`src/rtl/bin_to_sseg3_pkg.sv`:
```
// rtl/bin_to_sseg3_pkg.sv - shared segment constants, FSM states and BCD helper
package bin_to_sseg3_pkg;

  // Bit positions inside a pattern {dp,g,f,e,d,c,b,a}
  localparam int SEG_A  = 0;
  localparam int SEG_B  = 1;
  localparam int SEG_C  = 2;
  localparam int SEG_D  = 3;
  localparam int SEG_E  = 4;
  localparam int SEG_F  = 5;
  localparam int SEG_G  = 6;
  localparam int SEG_DP = 7;

  // Active-low digit patterns with the decimal point dark
  localparam logic [7:0] SEG_0     = 8'hC0;
  localparam logic [7:0] SEG_1     = 8'hF9;
  localparam logic [7:0] SEG_2     = 8'hA4;
  localparam logic [7:0] SEG_3     = 8'hB0;
  localparam logic [7:0] SEG_4     = 8'h99;
  localparam logic [7:0] SEG_5     = 8'h92;
  localparam logic [7:0] SEG_6     = 8'h82;
  localparam logic [7:0] SEG_7     = 8'hF8;
  localparam logic [7:0] SEG_8     = 8'h80;
  localparam logic [7:0] SEG_9     = 8'h90;
  localparam logic [7:0] SEG_BLANK = 8'hFF;

  localparam int BIN_W    = 8;
  localparam int SHREG_W  = 20;
  localparam logic [3:0] LAST_SHIFT = 4'd7;

  typedef enum logic [1:0] {
    ST_IDLE,
    ST_SHIFT,
    ST_ENCODE
  } state_t;

  function automatic logic [3:0] dabble_adj(input logic [3:0] nib);
    return (nib >= 4'd5) ? nib + 4'd3 : nib;
  endfunction

endpackage

```
`src/rtl/bin_to_sseg3_bcd_to_sseg.sv`:
```
// rtl/bin_to_sseg3_bcd_to_sseg.sv - one BCD digit plus blank/dp to a segment pattern
module bcd_to_sseg
  import bin_to_sseg3_pkg::*;
#(
  parameter bit SEG_ALOW = 1'b1
) (
  input  logic [3:0] i_digit,
  input  logic       i_blank,
  input  logic       i_dp,
  output logic [7:0] o_seg
);

  logic [7:0] w_pat;

  always_comb begin
    w_pat = SEG_BLANK;
    if (!i_blank) begin
      case (i_digit)
        4'd0:    w_pat = SEG_0;
        4'd1:    w_pat = SEG_1;
        4'd2:    w_pat = SEG_2;
        4'd3:    w_pat = SEG_3;
        4'd4:    w_pat = SEG_4;
        4'd5:    w_pat = SEG_5;
        4'd6:    w_pat = SEG_6;
        4'd7:    w_pat = SEG_7;
        4'd8:    w_pat = SEG_8;
        4'd9:    w_pat = SEG_9;
        default: w_pat = SEG_BLANK;
      endcase
    end
    // The decimal point stays independent of blanking
    w_pat[SEG_DP] = ~i_dp;
    o_seg = SEG_ALOW ? w_pat : ~w_pat;
  end

endmodule

```
`src/rtl/bin_to_sseg3.sv`:
```
// rtl/bin_to_sseg3.sv - 8-bit binary to three seven-segment digits via serial double-dabble
module bin_to_sseg3
  import bin_to_sseg3_pkg::*;
#(
  parameter bit BLANK_LZ = 1'b1,
  parameter bit SEG_ALOW = 1'b1
) (
  input  logic             clk,
  input  logic             reset,
  input  logic             start,
  input  logic [BIN_W-1:0] bin,
  input  logic [2:0]       dp,
  output logic             busy,
  output logic             done,
  output logic [7:0]       seg2,
  output logic [7:0]       seg1,
  output logic [7:0]       seg0
);

  localparam logic [7:0] SEG_RESET = SEG_ALOW ? SEG_BLANK : ~SEG_BLANK;

  state_t             r_state;
  state_t             w_next;
  logic [SHREG_W-1:0] r_shreg;
  logic [3:0]         r_cnt;
  logic [2:0]         r_dp;
  logic               r_done;
  logic [7:0]         r_seg2;
  logic [7:0]         r_seg1;
  logic [7:0]         r_seg0;

  logic [3:0] w_h;
  logic [3:0] w_t;
  logic [3:0] w_u;
  logic       w_blank2;
  logic       w_blank1;
  logic [7:0] w_seg2;
  logic [7:0] w_seg1;
  logic [7:0] w_seg0;

  assign w_h      = r_shreg[19:16];
  assign w_t      = r_shreg[15:12];
  assign w_u      = r_shreg[11:8];
  assign w_blank2 = BLANK_LZ && (w_h == 4'd0);
  assign w_blank1 = BLANK_LZ && (w_h == 4'd0) && (w_t == 4'd0);

  always_ff @(posedge clk) begin
    if (!reset) r_state <= ST_IDLE;
    else        r_state <= w_next;
  end

  always_comb begin
    w_next = r_state;
    case (r_state)
      ST_IDLE:   if (start) w_next = ST_SHIFT;
      ST_SHIFT:  if (r_cnt == LAST_SHIFT) w_next = ST_ENCODE;
      ST_ENCODE: w_next = ST_IDLE;
      default:   w_next = ST_IDLE;
    endcase
  end

  always_ff @(posedge clk) begin
    if (!reset) begin
      r_shreg <= '0;
      r_cnt   <= 4'd0;
      r_dp    <= 3'd0;
      r_done  <= 1'b0;
      r_seg2  <= SEG_RESET;
      r_seg1  <= SEG_RESET;
      r_seg0  <= SEG_RESET;
    end else begin
      r_done <= 1'b0;
      case (r_state)
        ST_IDLE: begin
          if (start) begin
            r_shreg <= {12'b0, bin};
            r_dp    <= dp;
            r_cnt   <= 4'd0;
          end
        end
        ST_SHIFT: begin
          // Correct every BCD nibble first, then shift the whole register
          r_shreg <= {dabble_adj(w_h), dabble_adj(w_t), dabble_adj(w_u),
                      r_shreg[7:0]} << 1;
          r_cnt   <= r_cnt + 4'd1;
        end
        ST_ENCODE: begin
          r_seg2 <= w_seg2;
          r_seg1 <= w_seg1;
          r_seg0 <= w_seg0;
          r_done <= 1'b1;
        end
        default: ;
      endcase
    end
  end

  bcd_to_sseg #(.SEG_ALOW(SEG_ALOW)) u_dig2 (
    .i_digit (w_h),
    .i_blank (w_blank2),
    .i_dp    (r_dp[2]),
    .o_seg   (w_seg2)
  );

  bcd_to_sseg #(.SEG_ALOW(SEG_ALOW)) u_dig1 (
    .i_digit (w_t),
    .i_blank (w_blank1),
    .i_dp    (r_dp[1]),
    .o_seg   (w_seg1)
  );

  bcd_to_sseg #(.SEG_ALOW(SEG_ALOW)) u_dig0 (
    .i_digit (w_u),
    .i_blank (1'b0),
    .i_dp    (r_dp[0]),
    .o_seg   (w_seg0)
  );

  assign busy = (r_state != ST_IDLE);
  assign done = r_done;
  assign seg2 = r_seg2;
  assign seg1 = r_seg1;
  assign seg0 = r_seg0;

endmodule

```
`config.mk`:
```
export PLATFORM = asap7
export DESIGN_NAME = bin_to_sseg3
export DESIGN_NICKNAME = d
export VERILOG_FILES = /design/src/rtl/bin_to_sseg3_pkg.sv /design/src/rtl/bin_to_sseg3_bcd_to_sseg.sv /design/src/rtl/bin_to_sseg3.sv
export SDC_FILE = /design/constraint.sdc
export NUM_CORES = 1
export LEC_CHECK = 0
export BUFFER_PORTS_ARGS = -buffer_cell BUFx4_ASAP7_75t_R
export CORE_MARGIN = 1
export CORE_UTILIZATION = 58
export CORNER = TC
export DETAILED_ROUTE_END_ITERATION = 6
export PLACE_DENSITY_LB_ADDON = 0.12
export SETUP_SLACK_MARGIN = 15.0
export SLEW_MARGIN = 0
export SYNTH_ARGS = -nofsm -noshare
export SYNTH_HDL_FRONTEND = slang
export SYNTH_HIERARCHICAL = 1
export SYNTH_MINIMUM_KEEP_SIZE = 0
export SYNTH_SLANG_ARGS = --single-unit
```
`constraint.sdc`:
```
# times in ps, capacitances in fF
create_clock -name clk -period 320 [get_ports clk]
set_input_delay 64 -clock clk [delete_from_list [all_inputs] [get_ports clk]]
set_output_delay 64 -clock clk [all_outputs]
set_load 2 [all_outputs]
```
After elaboration in Yosys (flattened, before gate mapping)
Memories as Yosys holds them, arrays and structs flattened. A register that Yosys moved wholly into a read port is not among the register bits.
Index checks and enable logic that the tools add are counted.
{"block": "classes", "addsub": 4, "n_lt_le_gt_ge": 3, "n_eq_ne": 5, "muxes": 17, "n_bitwise": 3, "n_reduce_logical": 10}
{"operator": "case mux 20 bit (2 select lines)", "n": 1}
{"operator": "two-way mux 4 bit", "n": 7}
{"operator": "two-way mux 20 bit", "n": 1}
{"operator": "two-way mux 7 bit", "n": 2}
{"operator": ">= comparator 4 x 3 -> 1 bit, second input constant", "n": 3}
{"operator": "adder 4 x 2 -> 4 bit, second input constant", "n": 2}
{"operator": "logical NOT 4 bit", "n": 2}
{"operator": "case mux 4 bit (2 select lines)", "n": 1}
{"operator": "AND reduction 2 bit", "n": 3}
{"operator": "adder 4 x 1 -> 4 bit, second input constant", "n": 1}
{"operator": "== test 4 x 3 -> 1 bit, second input constant", "n": 1}
{"operator": "two-way mux 2 bit", "n": 2}
{"operator": "inequality test 2 bit, second input constant", "n": 2}
{"operator": "case mux 2 bit (2 select lines)", "n": 1}
{"operator": "nonzero test 2 bit", "n": 2}
{"operator": "adder 3 x 2 -> 3 bit, second input constant", "n": 1}
{"operator": "two-way mux 3 bit", "n": 1}
{"operator": "inverter 1 bit", "n": 3}
{"operator": "== test 2 x 1 -> 1 bit, second input constant", "n": 1}
{"operator": "== test 2 bit, second input constant", "n": 1}
{"operator": "logical NOT 2 bit", "n": 1}
{"operator": "logical AND 1 bit", "n": 1}
{"operator": "logical NOT 1 bit", "n": 1}
{"operator": "two-way mux 1 bit", "n": 1}
{"block": "totals", "ff_bits": 54, "romBits": 336, "output_inout_bits": 26, "memories": 3}
{"name": "(name not given)", "depth": 16, "width": 7, "rd": 1, "rd_ports_with_merged_regs": 1, "write_ports": 0, "line_no": "bin_to_sseg3_bcd_to_sseg.sv:18", "text": "case (i_digit)"}
{"name": "(name not given)", "depth": 16, "width": 7, "rd": 1, "rd_ports_with_merged_regs": 1, "write_ports": 0, "line_no": "bin_to_sseg3_bcd_to_sseg.sv:18"}
{"name": "(name not given)", "depth": 16, "width": 7, "rd": 1, "rd_ports_with_merged_regs": 1, "write_ports": 0, "line_no": "bin_to_sseg3_bcd_to_sseg.sv:18"}

Depth between registers and ports, before layout
Gate-level depths: netlist (run 1).
{"block": "logic_depth", "word_depth": 5, "ltp_mapped": 8, "mapped_depth_nobuf": 8}

By module
The synthesis (run 1) kept the hierarchy.
{"module": "bin_to_sseg3", "n_inst": 1, "cells_each": 308, "area_per_inst_um2": 36.712, "seq_area_each_um2": 15.746}
{"module": "bcd_to_sseg", "n_inst": 3, "cells_each": 32, "area_per_inst_um2": 3.106, "seq_area_each_um2": 0.000}

Worst setup path before layout (run 1)
No wires, ideal clock.
{"block": "synth_path", "path_kind": "register to register", "start": "reg r_shreg[18]", "end": "reg r_seg1[6] (netlist: seg1[6])", "setup_ps": 19.3, "arrival_ps": 247.8, "required_ps": 300.7, "setup_slack_ps": 52.9, "path_stages_with_launch": 9, "n_path_buf": 0, "period_less_slack_ps": 267.1, "path_cell_list": "DFFHQNx1 AND2x2 AND3x1 AND3x1 AO21x1 OR2x2 AO21x1 OR3x1 AO21x1"}
{"block": "synth_between", "elab_chain_len": 3}
{"element": "start: declaration", "line_no": "bin_to_sseg3.sv:24", "text": "logic [SHREG_W-1:0] r_shreg;"}
{"element": "start signal: assignment", "line_no": "bin_to_sseg3.sv:76", "text": "r_shreg <= {12'b0, bin};"}
{"element": "start signal: assignment", "line_no": "bin_to_sseg3.sv:83", "text": "r_shreg <= {dabble_adj(w_h), dabble_adj(w_t), dabble_adj(w_u),"}
{"element": "logical NOT 4 bit"}
{"element": "named net w_blank2", "line_no": "bin_to_sseg3.sv:35", "text": "logic w_blank2;"}
{"element": "logical AND 1 bit", "line_no": "bin_to_sseg3.sv:45", "text": "assign w_blank1 = BLANK_LZ && (w_h == 4'd0) && (w_t == 4'd0);"}
{"element": "named net w_blank1", "line_no": "bin_to_sseg3.sv:36", "text": "logic w_blank1;"}
{"element": "two-way mux 7 bit", "line_no": "bin_to_sseg3_bcd_to_sseg.sv:17", "text": "if (!i_blank) begin"}
{"element": "named net w_seg1[6]", "line_no": "bin_to_sseg3.sv:38", "text": "logic [7:0] w_seg1;"}
{"element": "end signal: assignment", "line_no": "bin_to_sseg3.sv:89", "text": "r_seg1 <= w_seg1;"}
{"element": "end: declaration", "line_no": "bin_to_sseg3.sv:29", "text": "logic [7:0] r_seg1;"}
The timed path passes the listed nets, and every way through them passes these cells.
A chain may end at the register's enable or synchronous reset.

Worst setup path in the final report (run 1)
{"block": "layout_path", "start": "reg r_state[1]", "end": "out busy"}
{"block": "layout_between", "elab_chain_len": 1}
{"element": "start: declaration", "line_no": "bin_to_sseg3.sv:22", "text": "state_t r_state;"}
{"element": "start signal: assignment", "line_no": "bin_to_sseg3.sv:49", "text": "else r_state <= w_next;"}
{"element": "nonzero test 2 bit", "line_no": "bin_to_sseg3.sv:119", "text": "assign busy = (r_state != ST_IDLE);"}
{"element": "end: declaration", "line_no": "bin_to_sseg3.sv:13", "text": "output logic busy,"}
Every way passes these cells.

==> results of run 1 <==
Yosys cell counts:
master / n / area, µm²
AO221x1: 4 / 0.583
AO32x1: 14 / 1.63
TIELOx1: 1 / 0.0437
OR3x1: 30 / 2.62
BUFx12f: 1 / 0.262
XNOR2x2: 1 / 0.160
BUFx2: 15 / 1.09
INVx4: 1 / 0.0875
AO21x1: 107 / 9.36
AND2x2: 7 / 0.612
INVx1: 69 / 3.02
INVx2: 3 / 0.175
AO221x2: 3 / 0.481
NOR3x2: 3 / 0.875
OA211x2: 14 / 1.63
NAND2x1: 21 / 1.84
OR2x2: 13 / 1.14
AND3x1: 13 / 1.14
DFFHQNx1: 54 / 15.7
AND3x4: 2 / 0.408
AO21x2: 4 / 0.408
NAND2x2: 1 / 0.146
OAI21x1: 6 / 0.700
BUFx3: 8 / 0.700
AND2x4: 1 / 0.146
AND4x1: 3 / 0.306
BUFx6f: 4 / 0.583
AO22x1: 1 / 0.131
worst max-delay path, stage by stage, from the launching register on:
cell	delay, ps
DFFHQNx1	74
BUFx6f	35
NAND2x2	25
BUFx4	29
how the worst max path moves through the flow:
stage,startpoint,to
after global routing,r_state[0]$_SDFFE_PN0P_,busy
after CTS,r_state[1]$_SDFFE_PN0P_,busy
after detailed placement,r_shreg[18]$_SDFFE_PN0P_,seg1[6]$_SDFFE_PN1P_
after global placement,r_shreg[18]$_SDFFE_PN0P_,seg1[6]$_SDFFE_PN1P_
after floorplan,r_shreg[18]$_SDFFE_PN0P_,seg1[6]$_SDFFE_PN1P_
final,r_state[1]$_SDFFE_PN0P_,busy
metrics by stage:
| step | worst slack, ps | total power [µW] |
|---|---|---|
| after global routing | 18.4 | 337 |
| after global placement | 43.5 | 252 |
| after detailed placement | 37.5 | 252 |
| after floorplan | 52.9 | 246 |
| after CTS | 18.6 | 329 |
| final | 18.5 | 328 |
kinds of logic (layout without fill, tap and decap cells):
| group | count (synthesis) | in the layout | share of synthesized area, % |
|---|---|---|---|
| AO/OA/AOI/OAI | 153 | 153 | 32.4 |
| XOR/XNOR | 1 | 1 | 0.348 |
| buffers and inverters | 101 | 125 | 12.9 |
| flip-flops | 54 | 54 | 34.2 |
| other | 1 | 5 | 0.0950 |
| AND/OR/NAND/NOR | 94 | 94 | 20.1 |
per-layer routing:
metal | wire length [µm] | track usage, % | part of all wire (%)
M7 | 0 | 0 | 0
M6 | 0 | 0 | 0
M5 | 22 | 2.33 | 2.8
M4 | 42 | 1.91 | 5.4
M3 | 394 | 16.6 | 51
M2 | 316 | 18.5 | 41
layout make-up:
cell class	count	area, µm²	area share, %
multi-input combinational	248	24.3	48.2
sequential	54	15.7	31.2
timing repair buffer	44	4.48	8.87
inverter	73	3.28	6.50
tap	64	1.87	3.70
clock buffer	7	0.510	1.01
tie	5	0.219	0.433
clock inverter	1	0.0729	0.144
flip-flops by register name, summed over array words and instances (netlist names):
register / count
r_shreg: 20
r_state: 2
seg0: 8
r_cnt: 4
done: 1
seg2: 8
r_dp: 3
seg1: 8
power by group:
part	switching, µW	total, µW	internal [µW]
Clock	61.3	84.8	23.5
Combinational	19.6	37.3	17.7
Sequential	3.54	206	202
Total	84.4	328	244
==> summary.md, run 1 <==
| Metric | Value |
|---|---|
| # Max-Cap Violations | 0 |
| Post-synthesis cell area | 46.0 µm² |
| Final Cycle Share | 94.2% |
| Worst Hold Launch | dp[0] |
| CTS buffer count | 5 |
| # setup viols final | 0 |
| Reg2reg setup slack | 34 ps |
| Register-to-Register Path Depth | 8 |
| Final core utilization | 66.0% |
| Final critical-path required period | 301 ps |
| Clock Latency Late Sink | 60 ps |
| Max Freq | 3.32 GHz |
| Sink Count | 54 |
| Syn-to-layout area delta | 9.69% |
| Setup TNS | 0 ps |
| Diode count | 0 |
| Nets@finish | 445 |
| Crit path launch type | register |
| Commonest cells after routing, fill and taps aside | AO21x1, INVx1, DFFHQNx1 |
| Congestion Overflow GR | 0 |
| TritonCTS clock tree | done |
| Port Buffers | 39 |
| Placer Congestion | 0.511 |
| Critical path required time | 256 ps |
| Register area share after synthesis | 34.2% |
| Final cell count without fillers | 496 |
| Power per cell area | 6500 nW/µm² |
| CTS root buf | BUFx2 |
| Clock Path Buffers | 2 |
| Clock transition at path regs | 49 ps |
| Initial drt markers | 120 |
| Post-Route WL | 776 µm |
| Worst R2R Start | r_shreg[18]$_SDFFE_PN0P_ |
| Least-Margin Pin Slew | 115 ps |
| Slew margin rel. | 64.0% |
| Share of cells above drive strength 1 | 24.3% |
| Critical Path AT | 237 ps |
| DR vias | 3366 |
| Final-report hold violation count | 0 |
| Resize count post-CTS | 2 |
| Die Area | 119 µm² |
| WHS | 35.8 ps |
| DRC violations left | 0 |
| GRT Overall Usage | 8.11% |
| Worst R2R End | seg1[6]$_SDFFE_PN1P_ |
| Initial Utilization | 60.2% |
| Dpl cells | 488 |
| Synth cell types | 28 |
| Critical path capture point type | primary output |
| Largest net degree at the start of global routing | 37 |
| Post-CTS Setup Repair Bufs | 0 |
| Average cell area after synthesis | 0.114 µm² |
| First-pass iteration count of the detailed router | 4 |
| Max FO, Critical Path | 36 |
| Fill cells | 436 |
| Vias per inst | 6.79 |
| Placeable Area | 76.5 µm² |
| Most common cell after layout, fill and taps aside | AO21x1 |
| Fin. max-slew vios | 0 |
| P_leak | 0.0520 µW |
| Count of hold-fix buffers inserted at cts | 0 |
| Top-level I/O count | 40 |
| Yosys Warn Count | 35 |
| Status | completed |
| Die X | 10.9 µm |
| H-tree levels | 2 |
| First-pass GRT wire length | 1330 µm |
| Final ANT Viol Nets | 0 |
| Setup CP Type | reg2out |
| Min-delay worst type | in2reg |
| Hold path depth | 2 |
| FF+latch count, synth | 54 |
| DP Wirelength | 543 µm |
| Die H | 10.9 µm |
| Mapped Cells | 404 |
| Endpoint of the worst hold path | r_dp[0]$_SDFFE_PN0P_ |
| Dpl cell area | 49.8 µm² |
| Final instance area | 50.5 µm² |
| Vias in the first global route | 3143 |
| Routed len/inst | 1.56 µm |
| RSZ-0062 raised after global routing | no |
| Rows | 32 |
| VDD IR max | 0.00190 V |
| Clk_skew | 6.77 ps |
Power figures use the tool's default switching activity.
==> inputs of run 2 (changes only) <==
BUFFER_PORTS_ARGS = -buffer_cell BUFx2_ASAP7_75t_R   (was -buffer_cell BUFx4_ASAP7_75t_R)
==> run 2 against run 1 <==
Net effect:
- worst hold slack lost 7.1 ps
- clock-buffer cell count is the same
- sequential share of layout area grew 0.49 points
- highest routed layer unchanged
- die area is the same
- clock power grew 31%
- global-route usage shrank 0.11 points
- critical endpoint unchanged
==> summary.md, run 2 (same netlist as run 1, synthesis figures left out) <==
| Metric | Value |
|---|---|
| Final-report hold violation count | 0 |
| Dpl cells | 489 |
| Routed len/inst | 1.54 µm |
| M4 usage | 1.77% |
| Slew margin rel. | 64.1% |
| Max Freq | 3.38 GHz |
| Critical path required time | 256 ps |
| CTS buffer count | 5 |
| RSZ-0062 raised after global routing | no |
| Setup CP Type | reg2out |
| Crit path max-delay cell type | DFFHQNx1 |
| Die Area | 119 µm² |
| DRC violations left | 0 |
| Vias per inst | 6.87 |
| Die X | 10.9 µm |
| VDD IR max | 0.00203 V |
| GRT M3 Usage | 15.8% |
| Critical path, cell by cell | BUFx5, NAND2x2, BUFx2 |
| Placer Congestion | 0.518 |
| Most crowded layer after global routing | M2 |
| First-pass GRT wire length | 1320 µm |
| Final critical-path required period | 296 ps |
| Largest register FFs | 20 |
| Diode count | 0 |
| DR vias | 3408 |
| First-pass iteration count of the detailed router | 4 |
| Critical path origin | r_state[1]$_SDFFE_PN0P_ |
| Fin. max-slew vios | 0 |
| Placeable Area | 76.5 µm² |
| Syn-to-layout area delta | 7.98% |
| P_leak | 0.0492 µW |
| Status | completed |
| Worst R2R Start | r_shreg[18]$_SDFFE_PN0P_ |
| Largest net degree at the start of global routing | 37 |
| Setup TNS | 0 ps |
| DP Wirelength | 532 µm |
| Critical Path AT | 232 ps |
| Number of cells on the critical path | 3 |
| # setup viols final | 0 |
| Clock Latency Late Sink | 58 ps |
| Fill cells | 462 |
| H-tree levels | 2 |
| Clock transition at path regs | 49 ps |
| Critical path's largest stage delay | 71 ps |
| Register-to-Register Path Depth | 8 |
| CTS root buf | BUFx2 |
| Final cell count without fillers | 496 |
| Vias in the first global route | 3166 |
| Final core utilization | 65.0% |
| WHS | 28.7 ps |
| GRT Overall Usage | 8.01% |
| Port Buffers | 39 |
| Hold path depth | 2 |
| Top reg by flops | r_shreg |
| Final Cycle Share | 92.5% |
| Critical path capture point type | primary output |
| Initial drt markers | 123 |
| Rows | 32 |
| Crit path launch type | register |
| Commonest cells after routing, fill and taps aside | AO21x1, INVx1, DFFHQNx1 |
| Buf/Inv on CP | 2 |
| # Max-Cap Violations | 0 |
| Sink Count | 54 |
| Largest delay share family, worst path | buffers and inverters |
| Top-level I/O count | 40 |
| Clock Path Buffers | 2 |
| Die H | 10.9 µm |
| GR Layer Usage M2 | 19.2% |
| Least-Margin Pin Slew | 115 ps |
| Max FO, Critical Path | 36 |
| Clk_skew | 6.26 ps |
| Initial Utilization | 60.2% |
| Worst Hold Launch | dp[0] |
| Nets@finish | 446 |
| Min-delay worst type | in2reg |
| Final ANT Viol Nets | 0 |
| Congestion Overflow GR | 0 |
| Power per cell area | 7100 nW/µm² |
| Share of cells above drive strength 1 | 24.3% |
| TritonCTS clock tree | done |
| Most common cell after layout, fill and taps aside | AO21x1 |
| Post-Route WL | 762 µm |
[run 2: area by class of cell]
cell class | count | area [µm²] | area share [%]
timing repair buffer | 45 | 3.40 | 6.83
tie | 5 | 0.219 | 0.440
sequential | 54 | 15.7 | 31.7
clock buffer | 7 | 0.875 | 1.76
inverter | 73 | 3.28 | 6.60
tap | 64 | 1.87 | 3.75
multi-input combinational | 248 | 24.3 | 48.9
[run 2: what timing repair did]
action	4_1_cts	5_1_grt
endpoints found under the setup margin	1	1
setup buffers	0	0
hold buffers	0	0
resized for setup	2	1
[run 2: worst paths after layout]
check / to / slack, ps
setup / recovery: busy / 24
hold / removal: r_dp[0]$_SDFFE_PN0P_ / 29
setup reg to reg: seg1[6]$_SDFFE_PN1P_ / 32
hold reg to reg: r_state[1]$_SDFFE_PN0P_ / 64
[run 2: report_power, final]
group	switching, µW	internal (µW)	leakage [µW]
logic	19.6	16.2	0.0364
clock network	60.9	50.0	0.00113
registers	3.56	202	0.0117
total	84.1	269	0.0492
[run 2: per-layer routing]
layer / routed length (µm) / up-vias
M1: - / 1420
M2: 316 / 1790
M3: 378 / 169
M4: 47 / 29
M5: 21 / 0
M6: 0 / 0
M7: 0 / -
[run 2: per-stage QoR]
step | power [µW] | setup slack, ps | instance area [µm²]
global placement | 250 | 43.7 | 48.8
global route | 362 | 16.0 | 49.7
finish | 353 | 24.0 | 49.7
floorplan | 246 | 52.9 | 46.2
detailed placement | 251 | 37.3 | 48.8
CTS | 354 | 23.7 | 49.7
